<file path="src/rtl/ras_ctrl.sv">
// Return-address stack sequencer shared by the core (CALL/RET) and the interrupt controller (entry/RETI).
// Fronts a single-port, synchronous-read RAM and owns the stack pointer and sticky error flags.
module ras_ctrl #(
  parameter int WIDTH = 18,
  parameter int AW    = 4
) (
  input  logic             clk,
  input  logic             rst_n,
  input  logic             call_req,
  input  logic             ret_req,
  input  logic [WIDTH-1:0] call_pc,
  output logic             core_ack,
  input  logic             int_req,
  input  logic             iret_req,
  input  logic [WIDTH-1:0] int_pc,
  output logic             int_ack,
  output logic [WIDTH-1:0] ret_addr,
  output logic             ret_valid,
  output logic             mem_we,
  output logic [AW-1:0]    mem_addr,
  output logic [WIDTH-1:0] mem_wdata,
  input  logic [WIDTH-1:0] mem_rdata,
  output logic [AW:0]      sp,
  output logic             full,
  output logic             empty,
  output logic             overflow,
  output logic             underflow,
  input  logic             err_clr
);

  localparam logic [AW:0] DEPTH = {1'b1, {AW{1'b0}}};
  localparam logic [AW:0] ONE   = {{AW{1'b0}}, 1'b1};

  typedef enum logic [1:0] {IDLE, PUSH, POP_RD, POP_WB} state_t;

  state_t           r_state;
  state_t           w_nextState;
  logic [AW:0]      r_sp;
  logic [WIDTH-1:0] r_data;
  logic [WIDTH-1:0] r_retAddr;
  logic             r_ownerInt;
  logic             r_popEmpty;
  logic             r_retValid;
  logic             r_overflow;
  logic             r_underflow;

  logic             w_full;
  logic             w_empty;
  logic [AW-1:0]    w_topAddr;
  logic             w_reqValid;
  logic             w_reqPush;
  logic             w_reqInt;
  logic [WIDTH-1:0] w_reqData;
  logic             w_doPush;
  logic             w_doPop;
  logic             w_pushErr;
  logic             w_popErr;
  logic             w_coreAck;
  logic             w_intAck;
  logic             w_memWe;
  logic [AW-1:0]    w_memAddr;

  assign w_full    = (r_sp == DEPTH);
  assign w_empty   = (r_sp == '0);
  // Low bits of sp-1; only used when the stack is non-empty.
  assign w_topAddr = r_sp[AW-1:0] - {{(AW-1){1'b0}}, 1'b1};

  assign w_doPush  = (r_state == PUSH)   && !w_full;
  assign w_pushErr = (r_state == PUSH)   &&  w_full;
  assign w_doPop   = (r_state == POP_RD) && !w_empty;
  assign w_popErr  = (r_state == POP_RD) &&  w_empty;

  // Fixed-priority arbitration: int_req > iret_req > call_req > ret_req.
  always_comb begin
    w_reqValid = 1'b1;
    w_reqPush  = 1'b0;
    w_reqInt   = 1'b0;
    w_reqData  = r_data;
    if (int_req) begin
      w_reqPush = 1'b1;
      w_reqInt  = 1'b1;
      w_reqData = int_pc;
    end else if (iret_req) begin
      w_reqInt  = 1'b1;
    end else if (call_req) begin
      w_reqPush = 1'b1;
      w_reqData = call_pc;
    end else if (!ret_req) begin
      w_reqValid = 1'b0;
    end
  end

  always_ff @(posedge clk or negedge rst_n) begin
    if (!rst_n) begin
      r_state <= IDLE;
    end else begin
      r_state <= w_nextState;
    end
  end

  always_comb begin
    w_nextState = r_state;
    w_memWe     = 1'b0;
    w_memAddr   = '0;
    w_coreAck   = 1'b0;
    w_intAck    = 1'b0;
    case (r_state)
      IDLE: begin
        if (w_reqValid) begin
          w_nextState = w_reqPush ? PUSH : POP_RD;
        end
      end
      PUSH: begin
        if (!w_full) begin
          w_memWe   = 1'b1;
          w_memAddr = r_sp[AW-1:0];
        end
        w_coreAck   = !r_ownerInt;
        w_intAck    =  r_ownerInt;
        w_nextState = IDLE;
      end
      POP_RD: begin
        if (!w_empty) begin
          w_memAddr = w_topAddr;
        end
        w_nextState = POP_WB;
      end
      POP_WB: begin
        w_coreAck   = !r_ownerInt;
        w_intAck    =  r_ownerInt;
        w_nextState = IDLE;
      end
      default: begin
        w_nextState = IDLE;
      end
    endcase
  end

  // The winner's owner and push data are captured only when a new operation starts.
  always_ff @(posedge clk or negedge rst_n) begin
    if (!rst_n) begin
      r_ownerInt <= 1'b0;
      r_data     <= '0;
    end else if (r_state == IDLE && w_reqValid) begin
      r_ownerInt <= w_reqInt;
      r_data     <= w_reqData;
    end
  end

  always_ff @(posedge clk or negedge rst_n) begin
    if (!rst_n) begin
      r_sp <= '0;
    end else if (w_doPush) begin
      r_sp <= r_sp + ONE;
    end else if (w_doPop) begin
      r_sp <= r_sp - ONE;
    end
  end

  // An underflowing pop still completes, but returns zero instead of stale RAM data.
  always_ff @(posedge clk or negedge rst_n) begin
    if (!rst_n) begin
      r_popEmpty <= 1'b0;
      r_retAddr  <= '0;
      r_retValid <= 1'b0;
    end else begin
      if (r_state == POP_RD) begin
        r_popEmpty <= w_empty;
      end
      if (r_state == POP_WB) begin
        r_retAddr <= r_popEmpty ? '0 : mem_rdata;
      end
      r_retValid <= (r_state == POP_WB);
    end
  end

  // A fresh error in the same cycle as err_clr keeps the flag set.
  always_ff @(posedge clk or negedge rst_n) begin
    if (!rst_n) begin
      r_overflow  <= 1'b0;
      r_underflow <= 1'b0;
    end else begin
      if (w_pushErr) begin
        r_overflow <= 1'b1;
      end else if (err_clr) begin
        r_overflow <= 1'b0;
      end
      if (w_popErr) begin
        r_underflow <= 1'b1;
      end else if (err_clr) begin
        r_underflow <= 1'b0;
      end
    end
  end

  assign core_ack  = w_coreAck;
  assign int_ack   = w_intAck;
  assign mem_we    = w_memWe;
  assign mem_addr  = w_memAddr;
  assign mem_wdata = r_data;
  assign ret_addr  = r_retAddr;
  assign ret_valid = r_retValid;
  assign sp        = r_sp;
  assign full      = w_full;
  assign empty     = w_empty;
  assign overflow  = r_overflow;
  assign underflow = r_underflow;

endmodule

</file>
<file path="config.mk">
export PLATFORM = ihp-sg13g2
export DESIGN_NAME = ras_ctrl
export DESIGN_NICKNAME = d
export VERILOG_FILES = /design/src/rtl/ras_ctrl.sv
export SDC_FILE = /design/constraint.sdc
export NUM_CORES = 1
export LEC_CHECK = 0
export BUFFER_PORTS_ARGS = -buffer_cell sg13g2_buf_2
export CELL_PAD_IN_SITES_DETAIL_PLACEMENT = 2
export CELL_PAD_IN_SITES_GLOBAL_PLACEMENT = 2
export CORE_UTILIZATION = 28
export CTS_CLUSTER_DIAMETER = 150
export DETAILED_ROUTE_END_ITERATION = 8
export PLACE_DENSITY_LB_ADDON = 0.3
export SETUP_SLACK_MARGIN = 0.5
export SYNTH_ARGS = -nofsm -noshare
export SYNTH_HDL_FRONTEND = slang
export SYNTH_SLANG_ARGS = --single-unit
</file>
<file path="constraint.sdc">
create_clock -name clk -period 0.8 [get_ports clk]
set_input_delay 0.04 -clock clk [delete_from_list [all_inputs] [get_ports clk]]
set_output_delay 0.04 -clock clk [all_outputs]
set_load 0.02 [all_outputs]
</file>
==> results.json, run 1 <==
{
  "final_common_cell": "buf_1",
  "worst_pin_slew_ps": 183,
  "wl_metal2_um": 9950,
  "drc": 0,
  "slew_viol_final": 0,
  "critPathSlowestCell": "dfrbpq_2",
  "areaGrowthSynthToFinish_pct": 91.8,
  "synth_comb_area_leader": "multiplexers",
  "first_pass_iters": 4,
  "drtAntennaViolNets": 0,
  "grt_start_max_net_pins": 9,
  "cts_root_buffer": "buf_4",
  "setup_viol": 60,
  "hold_ws_ps": -8.17,
  "reg2regPathDepth": 11,
  "critPathCaptureType": "flop",
  "dp_cells": 395,
  "syn-mean-instance-area_um2": 18.6,
  "io_buffer_count": 113,
  "holdCritStartpoint": "mem_rdata[9]",
  "viasPerCell": 5.34,
  "drive_gt1_share_pct": 53.3,
  "cts_tree": "built",
  "violations": "hold timing, setup timing",
  "layout_min_cycle_time_ps": 1240,
  "drtIter0Drc": 144,
  "vias": 2597,
  "crit_fanout": 3,
  "switching_share_pct": 29.4,
  "ys_seq_elements": 48,
  "p_comb_share_pct": 55.2,
  "finalHoldViolations": 8,
  "critical_path_required_ps": 900,
  "grt-ovfl-total": 0,
  "layout_common_cells": "buf_1 (91), buf_2 (83), buf_8 (73)",
  "grt_util_all_layers_pct": 7.77,
  "cts_buffers": 9,
  "antenna_cells": 0,
  "setup.worst_path.start_class": "flop",
  "drv_fanout": 0,
  "timing.fmax_mhz": 806,
  "finalWorstSetupSlack_ps": -440,
  "synth_cell_types": 25,
  "dp_hpwl_um": 9520,
  "min_path_type": "in2reg",
  "ir_worst_vdd_uv": 44500,
  "wl_metal3_um": 5610,
  "rrSetupSlack_ps": -440,
  "slew_headroom_pct": 92.7,
  "synth_flop_cell": "dfrbpq_1",
  "synth_compound_area_share_pct": 11.1,
  "die_h_um": 159,
  "clkSinkCount": 48,
  "synth_xor_area_share_pct": 0.677,
  "fp.dieW_um": 159,
  "finClkSkew_ps": 6.90,
  "hold_path_end": "ret_addr[9]$_DFFE_PN0P_",
  "synthesis.nets": 291,
  "crit_type": "reg2reg",
  "clk_latency_ps": 230,
  "worstPathArrival_ps": 1340,
  "fp.coreArea_um2": 14900,
  "power.density_nw_per_um2": 1800,
  "fp.dieArea_um2": 25200,
  "synthMuxAreaShare_pct": 15.2,
  "gp_congestion": 0.543,
  "finalNonFillerCells": 486,
  "taps": 0,
  "synth_cells": 230,
  "design_area_um2": 8230,
  "path_cells": "buf_8 -> buf_16 -> nor2_2 -> nand2b_1 -> buf_2 -> buf_2 -> buf_2 -> buf_1 -> buf_1 -> buf_1 -> o21ai_1",
  "synth.cell_area_um2": 4290,
  "preCtsSetupSlack_ps": -180,
  "rr_endpoint": "sp[2]$_DFFE_PN0P_",
  "initial_core_util_pct": 28.7,
  "fin_nets": 542,
  "pwr-share-seq_pct": 37.1,
  "yosysSeqAreaShare_pct": 54.8,
  "clockBufferDepth": 2,
  "yosys.area_share.simple_pct": 14.0,
  "nFillCells": 886,
  "place_area_um2": 5860,
  "grt_pass1_vias": 2833,
  "regArea_um2": 2430,
  "maxCapViolCount": 0,
  "h-tree-depth": 3,
  "reg2reg_from": "sp[0]$_DFFE_PN0P_",
  "fin_crit_sh_pct": 155,
  "path_clk_slew_ps": 60,
  "rows": 32,
  "routed-wl-metal4_um": 146,
  "grt_pass1_wl_um": 22000,
  "rsz0062_at_grt": "yes",
  "crit_path_max_incr_delay_ps": 210,
  "power.switching_uw": 4360,
  "pwr-share-clk_pct": 7.6,
  "io_pins": 114,
  "antenna_found_initial": 0,
  "p_leak_uw": 0.504,
  "yosys_warnings": 1,
  "wire_per_inst_um": 32.3,
  "finalWirelength_um": 15700,
  "multi_input_area_um2": 1880,
  "p_int_uw": 10500,
  "outcome": "finished with violations",
  "whs_path_depth": 3
}
[layer usage]
| metal | vias up | track usage (%) | share of wire, % |
|---|---|---|---|
| Metal1 | 1334 | - | - |
| Metal2 | 1239 | 22.5 | 63 |
| Metal4 | 0 | 0 | 0.93 |
| Metal3 | 24 | 10.1 | 36 |
| Metal5 | - | 0 | 0 |
[critical path, delay by kind of cell, from the launching register on]
| kind | cells | cell delay (ps) |
|---|---|---|
| buffers and inverters | 8 | 650 |
| DFF | 1 | 210 |
| and+or+nand+nor | 2 | 120 |
| AOI/OAI and AO/OA | 1 | 100 |
[power by group through the flow]
| stage | Sequential, uW | Combinational (uW) | Clock (uW) |
|---|---|---|---|
| after floorplan | 5740 | 2070 | 0 |
| after global placement | 5160 | 4160 | 0 |
| after detailed placement | 5190 | 4270 | 0 |
| after CTS | 5440 | 7310 | 1150 |
| after global routing | 5580 | 8700 | 1290 |
| final | 5500 | 8180 | 1130 |
[registers in the layout, summed over array words and instances (netlist names)]
register    flops
r_popEmpty      1
ret_addr       18
underflow       1
r_state         2
mem_wdata      18
ret_valid       1
r_ownerInt      1
sp              5
overflow        1
[Yosys cell counts (2+ instances only)]
master,instances,area share [%]
o21ai_1,33,7.0
inv_1,11,1.4
a22oi_1,5,1.3
a21o_1,2,0.59
buf_1,11,1.9
nand2_1,27,4.6
and2_1,4,0.85
or4_1,2,0.68
nor2_1,5,0.85
xnor2_1,2,0.68
nand2b_1,24,5.1
dfrbpq_1,48,55
a21oi_1,9,1.9
mux2_1,36,15
[what timing repair did]
| item | CTS | global route |
|---|---|---|
| endpoints found under the hold margin | 20 | 17 |
| pin swaps | 17 | 10 |
| setup endpoints to repair | 101 | 102 |
| setup buffers | 50 | 25 |
| gates resized for setup | 157 | 31 |
[worst max path at each step]
stage | start | to | cells after the start | slack, ps
final | sp[0]$_DFFE_PN0P_ | sp[2]$_DFFE_PN0P_ | 11 | -440
after global routing | sp[0]$_DFFE_PN0P_ | sp[2]$_DFFE_PN0P_ | 11 | -530
after CTS | sp[1]$_DFFE_PN0P_ | mem_addr[2] | 6 | -350
after detailed placement | sp[1]$_DFFE_PN0P_ | sp[4]$_DFFE_PN0P_ | 6 | -180
after global placement | sp[0]$_DFFE_PN0P_ | sp[4]$_DFFE_PN0P_ | 6 | -130
after floorplan | sp[0]$_DFFE_PN0P_ | sp[1]$_DFFE_PN0P_ | 4 | -290
[cell type report]
| class | instances | area share (%) |
|---|---|---|
| clock buffers | 16 | 2.21 |
| inverters | 11 | 1.04 |
| multi-input cells | 158 | 22.9 |
| flip-flops and latches | 48 | 29.6 |
| repair buffers | 253 | 44.3 |
[stage by stage]
| stage | power [uW] | hold WS [ps] | utilization, % | TNS (ps) |
|---|---|---|---|---|
| after floorplan | 7820 | 137 | - | -1360 |
| after global placement | 9330 | 222 | 39.3 | -2740 |
| after detailed placement | 9450 | 230 | 39.3 | -3920 |
| after CTS | 13900 | -26.9 | 52.1 | -6850 |
| after global routing | 15600 | -25.4 | 55.1 | -12810 |
| final | 14800 | -8.17 | 55.1 | -9460 |
[cell families (layout without fill, tap and decap cells)]
kind of cell | count (synthesis) | count (layout)
buffers and inverters | 24 | 280
multiplexers | 36 | 36
XOR/XNOR | 2 | 2
AO/OA/AOI/OAI | 50 | 50
AND/OR/NAND/NOR | 70 | 70
flip-flops | 48 | 48
Power figures use the tool's default switching activity.
==> inputs of run 2 (changes only) <==
--- a/config.mk
+++ b/config.mk
@@ -6,7 +6,7 @@
 export NUM_CORES = 1
 export LEC_CHECK = 0
 export BUFFER_PORTS_ARGS = -buffer_cell sg13g2_buf_2
-export CELL_PAD_IN_SITES_DETAIL_PLACEMENT = 2
+export CELL_PAD_IN_SITES_DETAIL_PLACEMENT = 1
 export CELL_PAD_IN_SITES_GLOBAL_PLACEMENT = 2
 export CORE_UTILIZATION = 28
 export CTS_CLUSTER_DIAMETER = 150
==> constraint.sdc (replaced) <==
create_clock -name clk -period 0.8 [get_ports clk]
set_input_delay 0.04 -clock clk [delete_from_list [all_inputs] [get_ports clk]]
set_output_delay 0.04 -clock clk [all_outputs]
set_load 0.05 [all_outputs]
==> run 2 against run 1 <==
Net effect:
- the run still ends with hold timing, setup timing unresolved
- via count is 8.2% lower
- global-route usage is 1.5 points lower
- hold slack better by 1.8 ps
- sequential power hardly changed
- register-to-register slack better by 50 ps
- largest cell class unchanged
- largest power group unchanged
==> results.json, run 2 (synthesis results as in run 1) <==
{
  "outcome": "finished with violations",
  "violations": "hold timing, setup timing",
  "post-route-util_pct": 54.2,
  "finalWorstSetupSlack_ps": -394,
  "path_cells": "or4_1 -> o21ai_1 -> buf_2 -> a21oi_2 -> a21o_2 -> buf_8",
  "cts_tree": "built",
  "io_buffer_count": 113,
  "p_comb_share_pct": 57.9,
  "drc": 0,
  "antenna_cells": 0,
  "hold_ws_ps": -6.37,
  "p_int_uw": 10200,
  "clk_latency_ps": 230,
  "slew_viol_final": 0,
  "rsz0062_at_grt": "yes",
  "setup_viol": 55,
  "critical_path_required_ps": 760,
  "wl_metal3_um": 4420,
  "h-tree-depth": 3,
  "finClkSkew_ps": 12.1,
  "worstPathArrival_ps": 1150,
  "timing.fmax_mhz": 838,
  "viasPerCell": 5.05,
  "die_h_um": 159,
  "critPathSlowestCell": "or4_1",
  "worst_pin_slew_ps": 192,
  "grt_pass1_vias": 2542,
  "routed-wl-metal4_um": 70,
  "gp_congestion": 0.519,
  "fin_crit_sh_pct": 149,
  "path_buf_inv": 2,
  "switching_share_pct": 33.5,
  "crit_path_max_incr_delay_ps": 230,
  "drive_gt1_share_pct": 55.1,
  "drtIter0Drc": 88,
  "cts_root_buffer": "buf_4",
  "fp.dieArea_um2": 25200,
  "fp.coreArea_um2": 14900,
  "setup.worst_path.start_class": "flop",
  "pwr-share-seq_pct": 35.8,
  "grt_start_max_net_pins": 9,
  "vias": 2385,
  "clockBufferDepth": 2,
  "reg2regPathDepth": 7,
  "final_common_cell": "buf_1",
  "antenna_found_initial": 0,
  "first_pass_iters": 4,
  "fp.dieW_um": 159,
  "crit_fanout": 3,
  "whs_path_depth": 3,
  "fin_nets": 533,
  "areaGrowthSynthToFinish_pct": 88.5,
  "ir_worst_vdd_uv": 21300,
  "finalNonFillerCells": 472,
  "drtAntennaViolNets": 0,
  "crit_type": "reg2out",
  "taps": 0,
  "min_path_type": "in2reg",
  "grt_pass1_wl_um": 18000,
  "finalWirelength_um": 12400,
  "p_leak_uw": 0.477,
  "layout_min_cycle_time_ps": 1190,
  "grt-ovfl-total": 0,
  "io_pins": 114,
  "critPathCaptureType": "primary output",
  "finalHoldViolations": 6,
  "grt_util_all_layers_pct": 6.23,
  "cp_num_cells": 6,
  "maxCapViolCount": 0,
  "top_layer": "Metal4",
  "pwr-share-clk_pct": 6.4,
  "drv_fanout": 0,
  "power.density_nw_per_um2": 1900,
  "rows": 32,
  "dp_hpwl_um": 8870,
  "cp_top_family": "compound AO/OA/AOI/OAI gates",
  "initial_core_util_pct": 28.7,
  "slew_headroom_pct": 92.3,
  "wire_per_inst_um": 26.3,
  "power.switching_uw": 5140,
  "dp_cells": 393,
  "layout_common_cells": "buf_1 (82), buf_2 (75), buf_8 (71)",
  "cts_buffers": 9,
  "path_clk_slew_ps": 60,
  "clkSinkCount": 48,
  "wl_metal2_um": 7900
}
[run 2: changes by cell type in the layout (fill, tap and decap cells not counted), moves of 2 or more]
cell / delta
buf_1: -9
buf_16: -2
buf_2: -8
buf_4: +7
buf_8: -2
nand2_1: -4
nand2_2: +4
[run 2: worst paths after layout]
kind | slack (ps) | endpoint | start
max | -390 | mem_addr[2] | sp[1]$_DFFE_PN0P_
min | -6 | ret_addr[3]$_DFFE_PN0P_ | mem_rdata[3]
max reg2reg | -390 | sp[0]$_DFFE_PN0P_ | sp[1]$_DFFE_PN0P_
min reg2reg | 310 | ret_addr[3]$_DFFE_PN0P_ | ret_addr[3]$_DFFE_PN0P_
max in group asynchronous | 530 | mem_wdata[13]$_DFFE_PN0P_ | rst_n
min in group asynchronous | 30 | ret_addr[9]$_DFFE_PN0P_ | rst_n
[run 2: repair_timing]
action,4_1_cts,5_1_grt
pin swaps,6,23
endpoints found under the setup margin,126,101
hold endpoints to repair,16,15
setup buffers,41,27
gates cloned,0,0
gates resized for setup,142,51
[run 2: per-layer routing]
metal   GRT usage (%)  vias up
Metal4              0        0
Metal1              -     1315
Metal5              0        -
Metal3           8.28       19
Metal2           17.8     1051
[run 2: power groups by stage]
stage / sequential (uW) / clock [uW] / combinational, uW
global placement: 5360 / 0 / 5480
floorplan: 6980 / 0 / 2310
detailed placement: 5390 / 0 / 5530
global route: 5580 / 1120 / 9380
finish: 5490 / 978 / 8880
CTS: 5470 / 1030 / 8060
[run 2: cell type report]
type	count	area, um^2
Clock buffer	11	145
Timing Repair Buffer	244	3510
Sequential cell	48	2430
Fill cell	957	6840
Inverter	11	96.2
Multi-Input combinational cell	158	1900
[run 2: per-stage QoR]
stage / total power, uW / TNS (ps) / worst slack, ps / cell area [um^2]
after floorplan: 9290 / -2840 / -526 / 4690
after global placement: 10800 / -2810 / -143 / 5970
after detailed placement: 10900 / -3170 / -185 / 5970
after CTS: 14600 / -6480 / -369 / 7500
final: 15400 / -10080 / -394 / 8080
after global routing: 16100 / -12750 / -462 / 8080
[run 2: worst min-delay path, cell delays in order]
cell	delay, ps
buf_2	60
nand2b_1	40
o21ai_1	60
==> inputs of run 3 (changes only) <==
--- a/config.mk
+++ b/config.mk
@@ -5,10 +5,11 @@
 export SDC_FILE = /design/constraint.sdc
 export NUM_CORES = 1
 export LEC_CHECK = 0
+export ABC_AREA = 1
 export BUFFER_PORTS_ARGS = -buffer_cell sg13g2_buf_2
 export CELL_PAD_IN_SITES_DETAIL_PLACEMENT = 1
 export CELL_PAD_IN_SITES_GLOBAL_PLACEMENT = 2
-export CORE_UTILIZATION = 28
+export CORE_UTILIZATION = 26
 export CTS_CLUSTER_DIAMETER = 150
 export DETAILED_ROUTE_END_ITERATION = 8
 export PLACE_DENSITY_LB_ADDON = 0.3
==> run 3 against run 2 <==
Net effect:
- the flow still finishes with violations (hold timing, setup timing)
- critical endpoint is now sp[4]$_DFFE_PN0P_
- sequential power increased by 1%
- wire length increased by 0.14%
- utilization decreased by 3.9 points
- count of clock-buffer cells in the layout unchanged
- final cell count increased by 8.3%
- combinational power increased by 10%
- critical path type is now reg2reg
- worst setup slack improved by 8.0 ps
==> results.json, run 3 <==
{
  "critPathCaptureType": "flop",
  "preCtsSetupSlack_ps": -310,
  "yosysSeqAreaShare_pct": 55.9,
  "drtIter0Drc": 61,
  "critical_path_required_ps": 920,
  "layout_common_cells": "buf_2 (83), buf_1 (73), buf_8 (71)",
  "fin_tns_setup_ps": -9930,
  "finalWirelength_um": 12400,
  "final_common_cell": "buf_2",
  "p_leak_uw": 0.532,
  "taps": 0,
  "grt_start_max_net_pins": 9,
  "synth_cells": 271,
  "drtAntennaViolNets": 0,
  "grt_pass1_wl_um": 18600,
  "worstPathArrival_ps": 1300,
  "yosys_warnings": 1,
  "crit_type": "reg2reg",
  "layout_min_cycle_time_ps": 1190,
  "worst_pin_slew_ps": 189,
  "routed-wl-metal4_um": 25,
  "crit_path_end": "sp[4]$_DFFE_PN0P_",
  "syn-mean-instance-area_um2": 15.5,
  "min_path_type": "in2reg",
  "clk_latency_ps": 230,
  "path_cells": "buf_8 -> inv_4 -> nand4_1 -> buf_2 -> nand3_1 -> buf_1 -> a21oi_2 -> o21ai_1 -> nand3_1 -> xnor2_1",
  "post-route-util_pct": 50.2,
  "finalWorstSetupSlack_ps": -386,
  "synth_area_leaders": "dfrbpq_1 (56%), o21ai_1 (14%), nand2_1 (5.9%)",
  "cpMostUsedCell": "nand3_1",
  "reg2regPathDepth": 10,
  "io_buffer_count": 113,
  "first_pass_iters": 4,
  "wl_metal2_um": 7420,
  "cts_root_buffer": "buf_4",
  "rsz0062_at_grt": "yes",
  "outcome": "finished with violations",
  "synth_cell_types": 22,
  "cp_top_family": "buffers and inverters",
  "worst_setup_path_startpoint": "sp[2]$_DFFE_PN0P_",
  "gp_congestion": 0.549,
  "viasPerCell": 4.87,
  "ys_seq_elements": 48,
  "hold_ws_ps": -45.8,
  "p_total_uw": 16300,
  "violations": "hold timing, setup timing",
  "slew_viol_final": 0,
  "crit_path_max_incr_delay_ps": 200,
  "rows": 33,
  "drv_fanout": 0,
  "cp_num_cells": 10,
  "cts_tree": "built",
  "vias": 2491,
  "setup_viol": 56,
  "synthesis.nets": 332,
  "slew_headroom_pct": 92.5,
  "areaGrowthSynthToFinish_pct": 88.9,
  "path_buf_inv": 4,
  "synth_top_area_share_pct": 55.9,
  "setup.worst_path.start_class": "flop",
  "wl_metal3_um": 4970,
  "finClkSkew_ps": 5.65,
  "fin_crit_sh_pct": 148,
  "drc": 0,
  "grt-ovfl-total": 0,
  "rrSetupSlack_ps": -390,
  "grt_pass1_vias": 2824,
  "fp.dieW_um": 162,
  "antenna_found_initial": 0,
  "reg2reg_from": "sp[2]$_DFFE_PN0P_",
  "die_h_um": 162,
  "synth.top_cells.by_count": "o21ai_1 (67), dfrbpq_1 (48), inv_1 (34), nand2_1 (34)",
  "grt_util_all_layers_pct": 6.23,
  "timing.fmax_mhz": 843,
  "fp.coreArea_um2": 15800,
  "cts_buffers": 9,
  "critPathSlowestCell": "dfrbpq_2",
  "io_pins": 114,
  "nFillCells": 1065,
  "initial_core_util_pct": 26.6,
  "fin_nets": 572,
  "path_clk_slew_ps": 50,
  "synth_flop_cell": "dfrbpq_1",
  "wire_per_inst_um": 24.3,
  "drive_gt1_share_pct": 53.0,
  "maxCapViolCount": 0,
  "finalHoldViolations": 14,
  "h-tree-depth": 3,
  "clkSinkCount": 48,
  "crit_fanout": 3,
  "fp.dieArea_um2": 26300,
  "power.density_nw_per_um2": 2060,
  "antenna_cells": 0,
  "dp_hpwl_um": 9210,
  "synth_largest_area_cell": "dfrbpq_1",
  "rr_endpoint": "sp[4]$_DFFE_PN0P_",
  "synth_most_common_cell": "o21ai_1",
  "ir_worst_vdd_uv": 21300,
  "clockBufferDepth": 2,
  "synth.cell_area_um2": 4200
}
## run 3: routing by layer
layer   share of wire, %  vias to the layer above  GRT usage [%]
Metal5                 0                        -              0
Metal4              0.20                        0              0
Metal3                40                       10           9.76
Metal2                60                     1076           15.9
Metal1                 -                     1405              -
## run 3: cell families (layout without fill, tap and decap cells)
family / Yosys count / count (layout) / share of synthesized area [%]
compound gates: 72 / 72 / 15.7
xor+xnor: 5 / 5 / 1.73
buf+inv: 49 / 289 / 7.04
flops: 48 / 48 / 55.9
simple gates: 97 / 97 / 19.6
## run 3: final cells by class
cell class / instances / area (um^2) / area share (%)
inverters: 38 / 241 / 3.04
flip-flops and latches: 48 / 2430 / 30.7
multi-input cells: 174 / 1680 / 21.2
clock buffers: 11 / 145 / 1.83
repair buffers: 240 / 3440 / 43.3
## run 3: how the worst min path moves through the flow
stage | start | end | cells after the start
finish | err_clr | underflow$_DFFE_PN0P_ | 2
global route | err_clr | underflow$_DFFE_PN0P_ | 2
CTS | err_clr | underflow$_DFFE_PN0P_ | 2
detailed placement | err_clr | underflow$_DFFE_PN0P_ | 2
global placement | err_clr | underflow$_DFFE_PN0P_ | 2
floorplan | err_clr | underflow$_DFFE_PN0P_ | 1
## run 3: where the power goes
| part | internal, uW | switching [uW] | total, uW |
|---|---|---|---|
| Sequential | 5030 | 540 | 5570 |
| Clock | 443 | 535 | 978 |
| Combinational | 5130 | 4670 | 9800 |
## run 3: timing repair
item	in CTS	in global routing
gates resized for setup	148	30
hold endpoints to repair	20	20
pin swaps	11	7
endpoints found under the setup margin	123	101
setup buffers	45	19
## run 3: per-stage QoR
stage | hold slack, ps | instance area (um^2) | instances
after floorplan | 121 | 4590 | 271
after global placement | 191 | 6020 | 436
after detailed placement | 192 | 6020 | 436
after CTS | -62.6 | 7500 | 492
after global routing | -76.0 | 7940 | 511
final | -45.8 | 7940 | 511
